The PDK used here is IHP SG13G2 with a modified .lib file: the timing, capacitance and power values were changed, while the .lef, .gds and wire RC files are unchanged. All results below are for the modified .lib, and differ from what the original PDK gives.

==> src/rtl/encoder_16to4_serial.sv <==
// Serialises a 16-bit multi-hot vector into one 4-bit index per beat, lowest index first.
// Latency: the first beat appears 1 cycle after accept, then 1 beat per cycle; 1-cycle bubble between vectors.
// Backpressure: beats hold stable while out_ready is low; in_ready is high only in IDLE.
module encoder_16to4_serial #(
    parameter int WIDTH = 16,
    parameter int IDX_W = 4
) (
    input  logic             clk,
    input  logic             rst,
    input  logic             in_valid,
    output logic             in_ready,
    input  logic [WIDTH-1:0] d,
    output logic             out_valid,
    input  logic             out_ready,
    output logic [IDX_W-1:0] a,
    output logic             last,
    output logic             none
);

    typedef enum logic {
        IDLE,
        EMIT
    } state_t;

    state_t           state, state_nxt;
    logic [WIDTH-1:0] pending, pending_nxt;
    logic             zero_flag, zero_nxt;
    logic [IDX_W-1:0] low_idx;
    logic [WIDTH-1:0] pending_cleared;
    logic             at_most_one;

    // Priority scan: the last assignment wins, so the scan runs top-down to land on the lowest set bit.
    always_comb begin
        low_idx = '0;
        for (int i = WIDTH - 1; i >= 0; i--) begin
            if (pending[i]) begin
                low_idx = IDX_W'(i);
            end
        end
    end

    assign pending_cleared = pending & (pending - WIDTH'(1));
    assign at_most_one     = (pending_cleared == '0);

    always_ff @(posedge clk or posedge rst) begin
        if (rst) begin
            state     <= IDLE;
            pending   <= '0;
            zero_flag <= 1'b0;
        end else begin
            state     <= state_nxt;
            pending   <= pending_nxt;
            zero_flag <= zero_nxt;
        end
    end

    always_comb begin
        state_nxt   = state;
        pending_nxt = pending;
        zero_nxt    = zero_flag;
        in_ready    = 1'b0;
        out_valid   = 1'b0;
        a           = '0;
        last        = 1'b0;
        none        = 1'b0;
        case (state)
            IDLE: begin
                in_ready = 1'b1;
                if (in_valid) begin
                    pending_nxt = d;
                    zero_nxt    = (d == '0);
                    state_nxt   = EMIT;
                end
            end
            EMIT: begin
                out_valid = 1'b1;
                none      = zero_flag;
                last      = zero_flag | at_most_one;
                a         = zero_flag ? '0 : low_idx;
                if (out_ready) begin
                    pending_nxt = pending_cleared;
                    if (last) begin
                        state_nxt = IDLE;
                        zero_nxt  = 1'b0;
                    end
                end
            end
            default: state_nxt = IDLE;
        endcase
    end

endmodule

==> config.mk <==
export PLATFORM = ihp-sg13g2
export DESIGN_NAME = encoder_16to4_serial
export DESIGN_NICKNAME = d
export VERILOG_FILES = /design/src/rtl/encoder_16to4_serial.sv
export SDC_FILE = /design/constraint.sdc
export NUM_CORES = 1
export LEC_CHECK = 0
export ABC_CLOCK_PERIOD_IN_PS = 1330
export BUFFER_PORTS_ARGS = -buffer_cell sg13g2_buf_2
export CAP_MARGIN = 30
export CORE_MARGIN = 20
export CORE_UTILIZATION = 55
export DETAILED_ROUTE_END_ITERATION = 6
export LIB_FILES = /design/modified/sg13g2_stdcell_typ_1p20V_25C.lib
export PLACE_DENSITY = 0.81
export SYNTH_ARGS = -nofsm -noshare
export SYNTH_HDL_FRONTEND = slang
export SYNTH_SLANG_ARGS = --single-unit
==> constraint.sdc <==
create_clock -name clk -period 1.33 [get_ports clk]
set_input_delay 0.133 -clock clk [delete_from_list [all_inputs] [get_ports clk]]
set_output_delay 0.133 -clock clk [all_outputs]
set_load 0.05 [all_outputs]
==> ihp-sg13g2_excerpts/config.mk <==
# Some lines of ihp-sg13g2/config.mk
# A value set with ?= is a default, which the design's own settings replace.
export DONT_USE_CELLS += \
sg13g2_lgcp_1 \
sg13g2_sighold \
sg13g2_slgcp_1 \
sg13g2_dfrbp_2
export IO_PLACER_V ?= Metal2
export IO_PLACER_H ?= Metal3
export MIN_ROUTING_LAYER    ?= Metal2
export MAX_ROUTING_LAYER    ?= Metal5
==> ihp-sg13g2_excerpts/tech.lef <==
# Some lines of ihp-sg13g2/lef/sg13g2_tech.lef
LAYER Metal2
  TYPE ROUTING ;
  DIRECTION VERTICAL ;
  PITCH 0.48 ;
  WIDTH 0.20 ;
END Metal2
LAYER Metal3
  TYPE ROUTING ;
  DIRECTION HORIZONTAL ;
  PITCH 0.42 ;
  WIDTH 0.20 ;
END Metal3
LAYER Metal4
  TYPE ROUTING ;
  DIRECTION VERTICAL ;
  PITCH 0.48 ;
  WIDTH 0.20 ;
END Metal4
LAYER Metal5
  TYPE ROUTING ;
  DIRECTION HORIZONTAL ;
  PITCH 0.42 ;
  WIDTH 0.20 ;
END Metal5
# Some lines of ihp-sg13g2/lef/sg13g2_stdcell.lef
SITE CoreSite
  CLASS CORE ;
  SIZE 0.48 BY 3.78 ;
END CoreSite
==> ihp-sg13g2_excerpts/setRC.tcl <==
# Some lines of ihp-sg13g2/setRC.tcl
# Resistance in kohm and capacitance in pF, per um of wire. Final timing uses extracted values instead.
set_layer_rc -layer Metal2 -resistance 2.53519E-03 -capacitance 1.69121E-04
set_layer_rc -layer Metal3 -resistance 1.54329E-03 -capacitance 1.82832E-04
set_layer_rc -layer Metal4 -resistance 6.31424E-04 -capacitance 1.66454E-04
set_layer_rc -layer Metal5 -resistance 6.84051E-04 -capacitance 8.57431E-05
set_wire_rc -signal -resistance 2.07259E-03 -capacitance 1.73072E-04
set_wire_rc -clock -resistance 2.48603E-03 -capacitance 1.44812E-04
==> ihp-sg13g2_excerpts/modified/cells.lib <==
/* modified .lib: these are not the original PDK's values */
/* Excerpt of the modified library that the flow read. It holds, for a selection of cell families,
   the type with the most total area after synthesis of the first run. It also covers part of the
   worst setup path after synthesis of the first run. Some of that path's arcs have their delay
   table, with only the index points near the path's slews and loads. The other tables are samples,
   cut to their first index points. Everything else is left out. */
/* /design/modified/sg13g2_stdcell_typ_1p20V_25C.lib (modified) */
library (sg13g2_stdcell_typ_1p20V_25C) {
  delay_model : table_lookup;
  capacitive_load_unit (1,pf);
  leakage_power_unit : "1pW";
  time_unit : "1ns";
  voltage_unit : "1V";
  input_threshold_pct_fall : 50;
  input_threshold_pct_rise : 50;
  nom_voltage : 1.2;
  output_threshold_pct_fall : 50;
  output_threshold_pct_rise : 50;
  slew_lower_threshold_pct_fall : 20;
  slew_lower_threshold_pct_rise : 20;
  slew_upper_threshold_pct_fall : 80;
  slew_upper_threshold_pct_rise : 80;
  power_lut_template (POWER_7x7ds1) {
    variable_1 : input_transition_time;
    variable_2 : total_output_net_capacitance;
  }
  lu_table_template (TIMING_DELAY_7x7ds1) {
    variable_1 : input_net_transition;
    variable_2 : total_output_net_capacitance;
  }
  power_lut_template (passive_POWER_7x1ds1) {
    variable_1 : input_transition_time;
  }
  cell (sg13g2_a21oi_1) {
    area : 9.072;
    cell_leakage_power : 115.622;
    pin (Y) {
      direction : "output";
      function : "!((A1*A2)+B1)";
      timing () {
        related_pin : "A2";
        timing_sense : negative_unate;
        timing_type : combinational;
        cell_fall (TIMING_DELAY_7x7ds1) {
          index_1 ("0.3294, 0.6408");
          index_2 ("0.001, 0.0234");
          values ( \
            "0.126031, 0.279545", \
            "0.164343, 0.368961" \
          );
        }
      }
      internal_power () {
        related_pin : "B1";
        rise_power (POWER_7x7ds1) {
          index_1 ("0.0186, 0.0966");
          index_2 ("0.001, 0.0234, 0.039");
          values ( \
            "0.00335127, 0.00401991, 0.00395823", \
            "0.00326244, 0.00364802, 0.00371979" \
          );
        }
      }
    }
    pin (A1) {
      direction : "input";
      capacitance : 0.00343587;
      rise_capacitance : 0.00340395;
      fall_capacitance : 0.00346779;
    }
    pin (A2) {
      direction : "input";
      capacitance : 0.00347642;
      rise_capacitance : 0.00352923;
      fall_capacitance : 0.0034236;
    }
    pin (B1) {
      direction : "input";
      capacitance : 0.00328125;
      rise_capacitance : 0.00336163;
      fall_capacitance : 0.00320088;
    }
  }
  cell (sg13g2_and2_1) {
    area : 9.072;
    cell_leakage_power : 130.73;
    pin (X) {
      direction : "output";
      function : "(A*B)";
      timing () {
        related_pin : "A";
        timing_sense : positive_unate;
        timing_type : combinational;
        cell_rise (TIMING_DELAY_7x7ds1) {
          index_1 ("0.0186, 0.0966");
          index_2 ("0.001, 0.0234");
          values ( \
            "0.0477342, 0.097259", \
            "0.0709108, 0.121136" \
          );
        }
      }
    }
    pin (A) {
      direction : "input";
      capacitance : 0.00378841;
      rise_capacitance : 0.00379111;
      fall_capacitance : 0.0037857;
    }
    pin (B) {
      direction : "input";
      capacitance : 0.00377882;
      rise_capacitance : 0.00385835;
      fall_capacitance : 0.00369928;
    }
  }
  cell (sg13g2_buf_1) {
    area : 7.2576;
    cell_leakage_power : 61.7775;
    pin (X) {
      direction : "output";
      function : "A";
    }
    pin (A) {
      direction : "input";
      capacitance : 0.0024671;
      rise_capacitance : 0.00249908;
      fall_capacitance : 0.00243511;
    }
  }
  cell (sg13g2_buf_8) {
    area : 23.5872;
    pin (X) {
      direction : "output";
      function : "A";
      timing () {
        related_pin : "A";
        timing_sense : positive_unate;
        timing_type : combinational;
        cell_fall (TIMING_DELAY_7x7ds1) {
          index_1 ("0.0186, 0.0966, 0.174");
          index_2 ("0.001, 0.1872");
          values ( \
            "0.0554759, 0.113154", \
            "0.0881742, 0.146917", \
            "0.109945, 0.170592" \
          );
        }
      }
    }
    pin (A) {
      direction : "input";
      capacitance : 0.0093367;
      rise_capacitance : 0.00949265;
      fall_capacitance : 0.00918076;
    }
  }
  cell (sg13g2_dfrbpq_1) {
    area : 48.9888;
    cell_leakage_power : 275.679;
    pin (Q) {
      direction : "output";
      function : "IQ";
      timing () {
        related_pin : "CLK";
        timing_sense : non_unate;
        timing_type : rising_edge;
        cell_fall (TIMING_DELAY_7x7ds1) {
          index_1 ("0.0186, 0.0966");
          index_2 ("0.001, 0.0234");
          values ( \
            "0.118799, 0.161021", \
            "0.147758, 0.190077" \
          );
        }
      }
    }
    pin (CLK) {
      direction : "input";
      capacitance : 0.00401604;
      rise_capacitance : 0.00430556;
      fall_capacitance : 0.00367826;
      internal_power () {
        rise_power (passive_POWER_7x1ds1) {
          index_1 ("0.0186, 0.0966");
          values ( \
            "0.0111573, 0.0107671" \
          );
        }
      }
    }
    pin (D) {
      direction : "input";
      capacitance : 0.00205845;
      rise_capacitance : 0.00204382;
      fall_capacitance : 0.00207309;
    }
    pin (RESET_B) {
      direction : "input";
      capacitance : 0.00737566;
      rise_capacitance : 0.00739006;
      fall_capacitance : 0.00736365;
    }
    ff (IQ,IQN) {
      clear : "RESET_B'";
      clocked_on : "CLK";
      next_state : "D";
    }
  }
  cell (sg13g2_inv_1) {
    area : 5.4432;
    cell_leakage_power : 69.9336;
    pin (Y) {
      direction : "output";
      function : "!(A)";
      timing () {
        related_pin : "A";
        timing_sense : negative_unate;
        timing_type : combinational;
        cell_rise (TIMING_DELAY_7x7ds1) {
          index_1 ("0.0186, 0.0966");
          index_2 ("0.001, 0.0234");
          values ( \
            "0.0172743, 0.0713134", \
            "0.0334601, 0.106998" \
          );
        }
      }
    }
    pin (A) {
      direction : "input";
      capacitance : 0.00295347;
      rise_capacitance : 0.00300678;
      fall_capacitance : 0.00290018;
    }
  }
  cell (sg13g2_nand3_1) {
    area : 9.072;
    cell_leakage_power : 94.1596;
    pin (Y) {
      direction : "output";
      function : "!(A*B*C)";
      timing () {
        related_pin : "B";
        timing_sense : negative_unate;
        timing_type : combinational;
        cell_fall (TIMING_DELAY_7x7ds1) {
          index_1 ("0.3294, 0.6408, 1.263");
          index_2 ("0.001, 0.0234");
          values ( \
            "0.0884611, 0.22831", \
            "0.112153, 0.29281", \
            "0.146394, 0.38907" \
          );
        }
      }
    }
    pin (A) {
      direction : "input";
      capacitance : 0.0037149;
      rise_capacitance : 0.0037613;
      fall_capacitance : 0.0036685;
    }
    pin (B) {
      direction : "input";
      capacitance : 0.00388224;
      rise_capacitance : 0.00401823;
      fall_capacitance : 0.00374625;
    }
    pin (C) {
      direction : "input";
      capacitance : 0.00384313;
      rise_capacitance : 0.00399932;
      fall_capacitance : 0.00368694;
    }
  }
  cell (sg13g2_nor2_1) {
    area : 7.2576;
    cell_leakage_power : 72.1434;
    pin (Y) {
      direction : "output";
      function : "!(A+B)";
    }
    pin (A) {
      direction : "input";
      capacitance : 0.00328393;
      rise_capacitance : 0.00325315;
      fall_capacitance : 0.00331471;
    }
    pin (B) {
      direction : "input";
      capacitance : 0.00315258;
      rise_capacitance : 0.00323219;
      fall_capacitance : 0.00307297;
    }
  }
  cell (sg13g2_nor4_2) {
    area : 21.7728;
    pin (Y) {
      direction : "output";
      function : "!(A+B+C+D)";
      timing () {
        related_pin : "B";
        timing_sense : negative_unate;
        timing_type : combinational;
        cell_rise (TIMING_DELAY_7x7ds1) {
          index_1 ("0.0186, 0.0966, 0.174");
          index_2 ("0.001, 0.0468, 0.078");
          values ( \
            "0.10853, 0.388833, 0.577037", \
            "0.134407, 0.416066, 0.604647", \
            "0.15125, 0.437725, 0.626704" \
          );
        }
      }
    }
    pin (A) {
      direction : "input";
      capacitance : 0.00621959;
      rise_capacitance : 0.00614774;
      fall_capacitance : 0.00629143;
    }
    pin (B) {
      direction : "input";
      capacitance : 0.00617453;
      rise_capacitance : 0.00615579;
      fall_capacitance : 0.00619326;
    }
    pin (C) {
      direction : "input";
      capacitance : 0.00612582;
      rise_capacitance : 0.00615616;
      fall_capacitance : 0.00609549;
    }
    pin (D) {
      direction : "input";
      capacitance : 0.00597669;
      rise_capacitance : 0.00617617;
      fall_capacitance : 0.0057772;
    }
  }
  cell (sg13g2_o21ai_1) {
    area : 9.072;
    cell_leakage_power : 102.578;
    pin (Y) {
      direction : "output";
      function : "!((A1+A2)*B1)";
      timing () {
        related_pin : "A1";
        timing_sense : negative_unate;
        timing_type : combinational;
        cell_rise (TIMING_DELAY_7x7ds1) {
          index_1 ("0.0186, 0.0966, 0.174");
          index_2 ("0.039, 0.0648, 0.108");
          values ( \
            "0.231689, 0.355613, 0.563335", \
            "0.25457, 0.378669, 0.586234", \
            "0.274259, 0.398505, 0.606067" \
          );
        }
      }
      internal_power () {
        related_pin : "B1";
        rise_power (POWER_7x7ds1) {
          index_1 ("0.0186, 0.0966");
          index_2 ("0.001, 0.0234, 0.039");
          values ( \
            "0.0019678, 0.00256453, 0.00255567", \
            "0.00178959, 0.00229028, 0.00233556" \
          );
        }
      }
    }
    pin (A1) {
      direction : "input";
      capacitance : 0.00431558;
      rise_capacitance : 0.00443415;
      fall_capacitance : 0.00419702;
    }
    pin (A2) {
      direction : "input";
      capacitance : 0.00427597;
      rise_capacitance : 0.00451525;
      fall_capacitance : 0.00403668;
    }
    pin (B1) {
      direction : "input";
      capacitance : 0.00410833;
      rise_capacitance : 0.00422351;
      fall_capacitance : 0.00399314;
    }
  }
  cell (sg13g2_or2_1) {
    area : 9.072;
    cell_leakage_power : 114.895;
    pin (X) {
      direction : "output";
      function : "(A+B)";
      timing () {
        related_pin : "A";
        timing_sense : positive_unate;
        timing_type : combinational;
        cell_rise (TIMING_DELAY_7x7ds1) {
          index_1 ("0.0186, 0.0966, 0.174");
          index_2 ("0.001, 0.0234");
          values ( \
            "0.0484754, 0.105213", \
            "0.0804361, 0.137624", \
            "0.101047, 0.158983" \
          );
        }
      }
    }
    pin (A) {
      direction : "input";
      capacitance : 0.00301187;
      rise_capacitance : 0.00300035;
      fall_capacitance : 0.00302339;
    }
    pin (B) {
      direction : "input";
      capacitance : 0.00280249;
      rise_capacitance : 0.00286573;
      fall_capacitance : 0.00273923;
    }
  }
}
The following results are with the modified .lib, not the original.
# Cells and area after synthesis of the first run, for the excerpt's cell types
[synth_cell_usage] cell="dfrbpq_1" count=18 total_area_um2=881.8
[synth_cell_usage] cell="o21ai_1" count=28 total_area_um2=254.0
[synth_cell_usage] cell="a21oi_1" count=22 total_area_um2=199.6
[synth_cell_usage] cell="nor2_1" count=14 total_area_um2=101.6
[synth_cell_usage] cell="inv_1" count=17 total_area_um2=92.5
[synth_cell_usage] cell="nand3_1" count=10 total_area_um2=90.7
[synth_cell_usage] cell="buf_1" count=9 total_area_um2=65.3
[synth_cell_usage] cell="nor4_2" count=3 total_area_um2=65.3
[synth_cell_usage] cell="buf_8" count=2 total_area_um2=47.2
[synth_cell_usage] cell="or2_1" count=5 total_area_um2=45.4
[synth_cell_usage] cell="and2_1" count=1 total_area_um2=9.1
[synth_cell_usage] cell="other types (11)" count=59 total_area_um2=589.4
[synth_cell_usage] cell="all cells" count=188 total_area_um2=2441.9

# Cell delays on the worst setup path before layout of the first run
# OpenSTA, ideal clock, no wires.
[synth_launch] kind="register to register" launch_clock_arrival_ns=0.0000
[synth_path_arcs] cell="dfrbpq_1" arc="CLK -> Q" edges="rise -> fall" in_slew_ns=0.0000 load_pF=0.0092 cell_delay_ns=0.1273 t_out_ns=0.1273
[synth_path_arcs] cell="buf_8" arc="A -> X" edges="fall -> fall" in_slew_ns=0.0292 load_pF=0.0303 cell_delay_ns=0.0690 t_out_ns=0.1963
[synth_path_arcs] cell="nor4_2" arc="B -> Y" edges="fall -> rise" in_slew_ns=0.0239 load_pF=0.0360 cell_delay_ns=0.3246 t_out_ns=0.5209
[synth_path_arcs] cell="nand3_1" arc="B -> Y" edges="rise -> fall" in_slew_ns=0.3632 load_pF=0.0040 cell_delay_ns=0.1106 t_out_ns=0.6315
[synth_path_arcs] cell="o21ai_1" arc="A2 -> Y" edges="fall -> rise" in_slew_ns=0.0820 load_pF=0.0075 cell_delay_ns=0.0910 t_out_ns=0.7224
[synth_path_arcs] cell="nand4_1" arc="B -> Y" edges="rise -> fall" in_slew_ns=0.0819 load_pF=0.0042 cell_delay_ns=0.0876 t_out_ns=0.8100
[synth_path_arcs] cell="o21ai_1" arc="A1 -> Y" edges="fall -> rise" in_slew_ns=0.0747 load_pF=0.0535 cell_delay_ns=0.3180 t_out_ns=1.1280
[synth_path_arcs] cell="a21oi_1" arc="A2 -> Y" edges="rise -> fall" in_slew_ns=0.3840 load_pF=0.0021 cell_delay_ns=0.1405 t_out_ns=1.2686
[synth_path_end] arrival_ns=1.2686 required_time_ns=1.2218 path_slack_ns=-0.0468

The following results are with the modified .lib, not the original.
==> reports/metrics.csv, run 1 <==
stage;metric;value;unit
sta;relSlewSlack;0.835;
critical_path;crit_fanout;8;
layout;area_growth;21.8;%
clock_network;clkLatencyLatePin;0.18;ns
sta;worst_slew_pin_slew;0.413;ns
detailed_routing;vias;1641;
yosys;ys_ff_latch;18;
detailed_routing;wl_metal3;2640;um
floorplan;initial_core_util;0.610;
yosys;avgSynthCellArea;13.0;um2
floorplan;ios;28;
place;gp_congestion;0.532;
detailed_routing;drc;0;
yosys;syn_area;2440;um2
clock_network;cts_made_buffers;5;
clock_network;clkTransAtPathRegs;0.07;ns
sta;worst_slack;-0.0465;ns
clock_network;cts_root_buf;buf_2;
sta;finalSetupViolations;2;
run_status;status;finished with violations;
floorplan;die_h;107;um
power_and_ir_drop;switching_share;0.423;
sta;hold_ws;0.129;ns
detailed_routing;antenna_left;0;
layout;nNetsFinal;268;
detailed_routing;vias_per_cell;6.62;
clock_network;ctsLongestPathBuffers;2;
clock_network;h-tree-depth;2;
sta;setup_tns;-0.0526;ns
floorplan;nWellTaps;0;
floorplan;die-area;11400;um2
min_path;worstHoldStart;d[6];
yosys;synth.net_count;208;
power_and_ir_drop;ir_drop;15900;uV
grt;grt_max_degree;9;
clock_network;cts_hold_buf;0;
layout;drive_gt1_frac;0.218;
clock_network;clock_sinks;18;
critical_path;r2r-start;pending[5];
place;portBuffers;27;
sta;fin_crit_sh;1.03;
floorplan;die_w;107;um
sta;hold_viol_final;0;
yosys;ys.warnings.count;1;
detailed_routing;initialDrtViolationCount;285;
sta;finClkSkew;0.00760;ns
critical_path;crit_start;pending[5];
flow_run;drv_cap;0;
min_path;hold_class;in -> reg;
run_status;violations;setup timing;
sta;slew_viol_final;0;
clock_network;cts_tree;done;
floorplan;std_cell_rows;16;
critical_path;end_kind;primary output;
critical_path;start_kind;register;
grt;grt_pass1_vias;1578;
grt;grt_overflow;0;
detailed_routing;drt-metal2-wl;2980;um
floorplan;core_area;4010;um2
power_and_ir_drop;p_int;2.33;mW
grt;track_usage;0.0789;
layout;num-fill-cells;201;
power_and_ir_drop;p_seq_frac;0.288;
detailed_routing;wl_metal4;622;um
grt;grt_pass1_wl;9710;um
sta;clock.fmax;726;MHz
layout;final_cell_mix;buf_2 (41), o21ai_1 (28), buf_1 (28);
grt;antenna_found_initial;0;
critical_path;required;1.20;ns
power_and_ir_drop;finalPower;4.04;mW
power_and_ir_drop;p_switching;1.71;mW
power_and_ir_drop;p_leak;63.1;nW
detailed_routing;firstDrtPassIters;4;
yosys;ys_seq_area_frac;0.361;
detailed_routing;wl_per_cell;25.1;um
yosys;synthDistinctLibCells;22;
power_and_ir_drop;p_clk_frac;0.088;
sta;drv_fanout;0;
critical_path;setup.worst_path.class;reg -> out;
power_and_ir_drop;comb_power_share;0.624;
detailed_routing;drt_wl_total;6240;um
sta;grt_setup_unrepaired;true;
power_and_ir_drop;powerDensity;1360;nW/um2
critical_path;worstPathArrival;1.24;ns
yosys;synthCells;188;
place;hpwl;4650;um
layout;final_common_cell;buf_2;
layout;num_antenna_cells;0;
sta;min_period;1.38;ns
## power groups by stage
stage          combinational, mW  sequential [mW]  clock, mW
4_1_cts                     2.30             1.16      0.353
3_5_place_dp                2.06             1.18          0
2_1_floorplan               1.61             1.16          0
5_1_grt                     2.69             1.17      0.377
3_3_place_gp                2.01             1.17          0
6_report                    2.52             1.16      0.354
## sequential cells by signal, indices dropped and copies added (netlist names)
| register | cells |
|---|---|
| state | 1 |
| pending | 16 |
| zero_flag | 1 |
## final cells by class
type                    count  area (um2)  area share
inverters                  17        92.5      0.0311
clock buffers               7        74.4      0.0250
multi-input cells         141        1380       0.463
flip-flops and latches     18         885       0.298
repair buffers             65         544       0.183
## what timing repair did
| action | 4_1_cts | 5_1_grt |
|---|---|---|
| pin swaps | 4 | 7 |
| gates resized for setup | 5 | 9 |
| setup buffers | 11 | 7 |
| setup endpoints to repair | 1 | 5 |
## Yosys cell counts, drive strengths merged
cell type / count / area (um2)
o21ai: 28 / 254
a21oi: 22 / 200
dfrbpq: 18 / 882
inv: 17 / 92.5
nor2: 14 / 102
buf: 12 / 127
nand3: 10 / 90.7
nor4: 10 / 142
nand2: 9 / 65.3
a22oi: 8 / 86.8
nand2b: 8 / 72.6
nor2b: 7 / 63.5
nor3: 7 / 63.5
nand4: 5 / 54.4
or2: 5 / 45.4
a21o: 3 / 38.1
a221oi: 2 / 29.0
or3: 2 / 25.4
and2: 1 / 9.07
## final timing paths
check	depth (start not counted)	to	slack, ns
min	3	pending[6]	0.13
max in group asynchronous	3	pending[2]	0.82
max	7	last	-0.05
min reg2reg	2	zero_flag	0.28
max reg2reg	11	state	-0.01
min in group asynchronous	2	state	0.19
## logic make-up (layout without fill, tap and decap cells)
group | after synthesis | in the layout | synth area share
buf+inv | 29 | 89 | 0.0899
flops | 18 | 18 | 0.361
compound gates | 63 | 63 | 0.249
simple gates | 78 | 78 | 0.300
## critical path, cell delays in order (launching register included)
cell	delay, ns
dfrbpq_1	0.16
buf_2	0.11
nor4_2	0.15
a221oi_1	0.13
o21ai_1	0.11
nand4_1	0.11
o21ai_1	0.14
buf_4	0.15
## metrics by stage
step,utilization,cells,area (um2),setup slack (ns)
6_report,0.743,248,2980,-0.0465
2_1_floorplan,-,188,2440,-0.0379
3_5_place_dp,0.678,224,2710,0.104
4_1_cts,0.722,242,2890,0.0202
3_3_place_gp,0.678,224,2710,0.165
5_1_grt,0.743,248,2980,-0.0721
## routing by layer
metal,part of all wire,GRT usage,vias to the layer above
Metal2,0.48,0.204,711
Metal3,0.42,0.121,128
Metal4,0.10,0.00131,0
Metal1,-,-,802
Metal5,0,0,-
Power figures use the tool's default switching activity.
==> run 2: changes to the inputs <==
CORE_MARGIN = default   (was 20)
PLACE_DENSITY = 0.77   (was 0.81)
The following results are with the modified .lib, not the original.
==> run 2 against run 1 <==
  * The flow now finishes without violations
  * Power is 1.3% lower
  * Critical path depth stayed put
  * Via count is 0.61% higher
  * Sequential power is 6% higher
  * First-iteration DRC count is 29% lower
  * Design area is 0.12% higher
  * Non-clock buffer count is 1 lower
  * Register-to-register slack better by 0.19 ns
  * Utilization is 4.3 points lower
  * Count of clock-buffer cells in the layout stayed put
  * Largest power group unchanged
==> reports/metrics.csv, run 2 (same netlist as run 1, synthesis figures left out) <==
stage;metric;value;unit;change
run_status;status;finished clean;;
detailed_routing;vias_per_cell;6.68;;+1.0%
detailed_routing;initialDrtViolationCount;202;;-29%
sta;worst_slack;0.00916;ns;+0.0557 ns
layout;final_cell_mix;buf_2 (36), buf_1 (31), o21ai_1 (28);;
layout;max_flop_register;pending;;
grt;grt_max_degree;9;;unchanged
floorplan;std_cell_rows;17;;+1
clock_network;clock_sinks;18;;unchanged
critical_path;slowest_delay;0.16;ns;about the same
clock_network;clkTransAtPathRegs;0.07;ns;about the same
floorplan;die_h;102;um;-4.7%
detailed_routing;vias;1651;;+0.61%
grt;grt_use_metal4;0.000470;;-0.000844
sta;worst_slew_pin_slew;0.456;ns;+0.0421 ns
layout;num_antenna_cells;0;;unchanged
clock_network;clkLatencyLatePin;0.18;ns;about the same
sta;grt_setup_unrepaired;true;;
grt;busiest_layer;Metal2;;
clock_network;cts_made_buffers;5;;unchanged
place;hpwl;4720;um;+1.6%
clock_network;cts_tree;done;;
sta;fin_crit_sh;0.993;;-0.0419
critical_path;start_kind;register;;
critical_path;critical_path_buf_inv_count;2;;unchanged
floorplan;initial_core_util;0.574;;-0.0359
critical_path;cp_top_family;compound AO/OA/AOI/OAI gates;;
critical_path;required;1.20;ns;about the same
detailed_routing;drt-metal2-wl;3220;um;+8.0%
place;portBuffers;27;;unchanged
grt;track_usage;0.0849;;+0.00604
sta;drv_fanout;0;;unchanged
grt;metal3_usage;0.125;;+0.00363
detailed_routing;wl_metal4;438;um;-30%
layout;final_common_cell;buf_2;;
layout;drive_gt1_frac;0.223;;+0.00493
grt;use_metal2;0.229;;+0.0252
layout;utilization;0.700;;-0.0428
sta;slew_viol_final;0;;unchanged
power_and_ir_drop;ir_drop;13600;uV;-14%
place;place_ws;0.144;ns;+0.0402 ns
clock_network;ctsLongestPathBuffers;2;;unchanged
critical_path;worstPathArrival;1.19;ns;-0.05 ns
sta;finClkSkew;0.00948;ns;+0.00189 ns
power_and_ir_drop;finalPower;3.98;mW;-1.3%
critical_path;r2r_slack;0.18;ns;+0.19 ns
place;gp_congestion;0.474;;-11%
floorplan;ios;28;;unchanged
detailed_routing;wl_metal3;2600;um;-1.5%
critical_path;cpMostUsedCell;o21ai_1;;
power_and_ir_drop;p_leak;76.5;nW;+21%
critical_path;path_cells;buf_1 -> o21ai_1 -> a221oi_1 -> o21ai_1 -> nand4_1 -> o21ai_1 -> buf_4;;
detailed_routing;antenna_left;0;;unchanged
detailed_routing;firstDrtPassIters;4;;unchanged
sta;hold_viol_final;0;;unchanged
critical_path;crit_fanout;8;;unchanged
clock_network;cts_root_buf;buf_2;;
floorplan;die-area;10300;um2;-9.2%
detailed_routing;wl_per_cell;25.3;um;+0.69%
clock_network;h-tree-depth;2;;unchanged
sta;relSlewSlack;0.818;;-0.0168
detailed_routing;drt_wl_total;6260;um;+0.29%
grt;grt_overflow;0;;unchanged
sta;min_period;1.32;ns;-0.0557 ns
critical_path;setup.worst_path.class;reg -> out;;
floorplan;core_area;4260;um2;+6.2%
sta;hold_ws;0.132;ns;+0.00292 ns
sta;clock.fmax;757;MHz;+4.2%
detailed_routing;drc;0;;unchanged
layout;num-fill-cells;218;;+8.5%
layout;area_growth;22.0;%;
sta;setup_tns;0;ns;+0.0526 ns
power_and_ir_drop;powerDensity;1340;nW/um2;-1.5%
critical_path;cp_slowest_cell;dfrbpq_1;;
grt;grt_pass1_vias;1494;;-5.3%
flow_run;drv_cap;0;;unchanged
grt;grt_pass1_wl;9650;um;-0.59%
layout;nNetsFinal;267;;-0.37%
floorplan;die_w;102;um;-4.7%
floorplan;nWellTaps;0;;unchanged
critical_path;end_kind;primary output;;
layout;reg_top3;pending: 16 flops, state: 1 flops, zero_flag: 1 flops;;
min_path;hold_class;in -> reg;;
grt;antenna_found_initial;0;;unchanged
sta;finalSetupViolations;0;;-2
layout;largest_reg_flops;16;;unchanged
## run 2: per-stage QoR
step           cell area (um2)  instances
4_1_cts                   2810        232
3_3_place_gp              2700        222
6_report                  2980        247
5_1_grt                   2980        247
3_5_place_dp              2700        222
2_1_floorplan             2440        188
## run 2: worst reg2reg max path, stage delays in order (launching register included)
cell      delay [ns]
dfrbpq_2        0.18
nor4_2          0.15
buf_4           0.13
buf_1           0.07
nand4_1         0.20
o21ai_1         0.11
nand2_1         0.06
a22oi_1         0.12
inv_1           0.04
## run 2: layer usage
layer	share of wire	vias up
Metal1	-	797
Metal2	0.51	768
Metal5	0.00048	-
Metal4	0.070	2
Metal3	0.42	84
## run 2: power breakdown
part	switching [mW]	internal, mW	total, mW
logic	1.31	1.08	2.39
clock network	0.167	0.192	0.359
registers	0.202	1.03	1.23
## run 2: path summary, 6_finish.rpt
check	from	end	depth (start not counted)
max in group asynchronous	rst	pending[10]	3
setup reg to reg	pending[5]	pending[15]	8
hold / removal	d[7]	pending[7]	3
min in group asynchronous	rst	pending[15]	2
setup / recovery	pending[8]	last	7
hold reg to reg	pending[0]	pending[0]	2
## run 2: repair_timing
action	in CTS	in global routing
setup buffers	3	16
hold buffers	0	0
setup endpoints to repair	4	4
pin swaps	1	6
resized for setup	2	16
## run 2: final cells by class
type / instances / area (um2) / area share
inverter: 17 / 92.5 / 0.0311
multi-input combinational: 141 / 1380 / 0.465
clock buffer: 7 / 74.4 / 0.0250
sequential: 18 / 893 / 0.300
timing repair buffer: 64 / 535 / 0.180
==> run 3: changes to the inputs <==
ABC_CLOCK_PERIOD_IN_PS = 1300   (was 1330)
SKIP_LAST_GASP = 1   (was default)
clock period = 1.3 ns   (was 1.33 ns; I/O delays follow)
The following results are with the modified .lib, not the original.
==> run 3 against run 2 <==
  * The run now ends with setup timing unresolved
  * Highest routed layer unchanged
  * Utilization is 0.34 points higher
  * Global-route usage is 0.53 points lower
  * Critical path type unchanged
  * Worst setup slack worse by 0.032 ns
  * Routed wire length is 5.2% lower
  * Clock skew is 0.0023 ns lower
  * Register-to-register slack worse by 0.03 ns
==> reports/metrics.csv, run 3 (same netlist as run 1, synthesis figures left out) <==
stage;metric;value;unit;change
run_status;status;finished with violations;;
run_status;violations;setup timing;;
layout;area_growth;22.6;%;
flow_run;drv_cap;0;;unchanged
critical_path;crit_end;last;;
power_and_ir_drop;p_leak;75.7;nW;-1.0%
critical_path;start_kind;register;;
power_and_ir_drop;ir_drop;16000;uV;+18%
grt;grt_overflow;0;;unchanged
floorplan;nWellTaps;0;;unchanged
floorplan;die-area;10300;um2;unchanged
detailed_routing;firstDrtPassIters;4;;unchanged
clock_network;clock_sinks;18;;unchanged
layout;max_flop_register;pending;;
sta;fin_crit_sh;1.02;;
clock_network;cts_tree;done;;
critical_path;regToRegEndpoint;state;;
layout;final_common_cell;buf_1;;
critical_path;r2r_slack;0.15;ns;-0.03 ns
grt;antenna_found_initial;0;;unchanged
sta;finalSetupViolations;1;;+1
sta;worst_slack;-0.0231;ns;-0.0323 ns
clock_network;clkTransAtPathRegs;0.06;ns;about the same
critical_path;worstPathArrival;1.19;ns;about the same
sta;drv_fanout;0;;unchanged
critical_path;end_kind;primary output;;
sta;relSlewSlack;0.841;;+0.0226
place;gp_congestion;0.473;;-0.13%
grt;track_usage;0.0796;;-0.00529
clock_network;ctsLongestPathBuffers;2;;unchanged
grt;grt_max_degree;9;;unchanged
grt;grt_pass1_wl;9270;um;-3.9%
floorplan;initial_core_util;0.574;;unchanged
place;place_ws;0.126;ns;-0.0185 ns
power_and_ir_drop;powerDensity;1370;nW/um2;+2.6%
detailed_routing;initialDrtViolationCount;165;;-18%
detailed_routing;drt-metal2-wl;2930;um;-9.0%
detailed_routing;vias;1657;;+0.36%
floorplan;ios;28;;unchanged
critical_path;required;1.17;ns;-0.03 ns
clock_network;cts_root_buf;buf_2;;
sta;slew_viol_final;0;;unchanged
grt;grt_pass1_vias;1513;;+1.3%
sta;worst_slew_pin_slew;0.399;ns;-0.0567 ns
detailed_routing;wl_metal3;2340;um;-9.7%
detailed_routing;wl_per_cell;23.8;um;-6.0%
place;hpwl;4390;um;-6.9%
critical_path;r2r-start;pending[6];;
floorplan;std_cell_rows;17;;unchanged
floorplan;die_w;102;um;unchanged
floorplan;die_h;102;um;unchanged
sta;min_period;1.32;ns;
sta;grt_setup_unrepaired;true;;
layout;final_cell_mix;buf_1 (35), buf_2 (33), o21ai_1 (28);;
place;place_area;2700;um2;unchanged
sta;hold_viol_final;0;;unchanged
layout;reg_top3;pending: 16 flops, state: 1 flops, zero_flag: 1 flops;;
clock_network;clkLatencyLatePin;0.18;ns;about the same
detailed_routing;wl_metal4;640;um;+46%
place;portBuffers;27;;unchanged
clock_network;cts_made_buffers;5;;unchanged
sta;finClkSkew;0.00721;ns;-0.00227 ns
detailed_routing;vias_per_cell;6.65;;-0.44%
critical_path;rr_worst_depth;8;;unchanged
layout;largest_reg_flops;16;;unchanged
detailed_routing;drt_wl_total;5930;um;-5.2%
layout;num_antenna_cells;0;;unchanged
clock_network;h-tree-depth;2;;unchanged
critical_path;crit_fanout;6;;-2
clock_network;cts_hold_buf;0;;unchanged
detailed_routing;drc;0;;unchanged
layout;drive_gt1_frac;0.201;;-0.0219
layout;num-fill-cells;221;;+1.4%
detailed_routing;antenna_left;0;;unchanged
sta;clock.fmax;756;MHz;
critical_path;crit_start;pending[6];;
layout;nNetsFinal;269;;+0.75%
critical_path;setup.worst_path.class;reg -> out;;
layout;final_cell_area;2990;um2;+0.49%
floorplan;core_area;4260;um2;unchanged
min_path;hold_class;in -> reg;;
## run 3: cell types whose count changed in the layout (fill, tap and decap cells not counted)
cell,previous run,this run
buf_1,31,35
buf_2,36,33
dfrbpq_1,12,14
dfrbpq_2,6,4
buf_8,0,1
nor3_1,5,6
nor3_2,2,1
## run 3: final cells by class
type | count | area (um2) | share of cell area
Clock buffer | 7 | 74.4 | 0.0248
Inverter | 17 | 92.5 | 0.0309
Multi-Input combinational cell | 141 | 1380 | 0.460
Sequential cell | 18 | 889 | 0.297
Timing Repair Buffer | 66 | 561 | 0.187
## run 3: report_power, final
group          total (mW)  switching [mW]  internal (mW)
Clock               0.352           0.156          0.196
Combinational        2.52            1.35           1.17
Sequential           1.23           0.182           1.05
Total                4.10            1.69           2.41
## run 3: stage by stage
step           total power [mW]  utilization  std cells  hold WS (ns)  setup TNS [ns]
6_report                   4.10        0.703        249         0.137         -0.0231
4_1_cts                    3.69        0.659        232         0.132         -0.0248
3_5_place_dp               3.28        0.634        222         0.258               0
3_3_place_gp               3.24        0.634        222         0.250               0
2_1_floorplan              2.83            -        188         0.207         -0.0679
5_1_grt                    4.34        0.703        249         0.128          -0.113
## run 3: worst min-delay path by stage
| stage | start | endpoint | depth (start not counted) |
|---|---|---|---|
| CTS | d[12] | pending[12] | 3 |
| finish | d[6] | pending[6] | 3 |
| global route | d[8] | pending[8] | 3 |
| floorplan | out_ready | state | 1 |
| global placement | zero_flag | zero_flag | 2 |
| detailed placement | zero_flag | zero_flag | 2 |
## run 3: worst max-delay path: stages, from the launching register on
cell	delay [ns]
dfrbpq_2	0.17
buf_1	0.07
nor4_2	0.15
a221oi_1	0.16
o21ai_1	0.10
nand4_1	0.11
o21ai_1	0.14
buf_8	0.11
## run 3: what timing repair did
item / 4_1_cts / 5_1_grt
pin swaps: 1 / 8
setup endpoints to repair: 3 / 3
endpoints found under the hold margin: 0 / 0
resized for setup: 2 / 14
setup buffers: 3 / 17
## run 3: per-layer routing
| layer | vias to the layer above | share of wire | global-route usage |
|---|---|---|---|
| Metal1 | 801 | - | - |
| Metal2 | 741 | 0.49 | 0.209 |
| Metal3 | 111 | 0.40 | 0.113 |
| Metal4 | 4 | 0.11 | 0.0122 |
| Metal5 | - | 0.0029 | 0 |
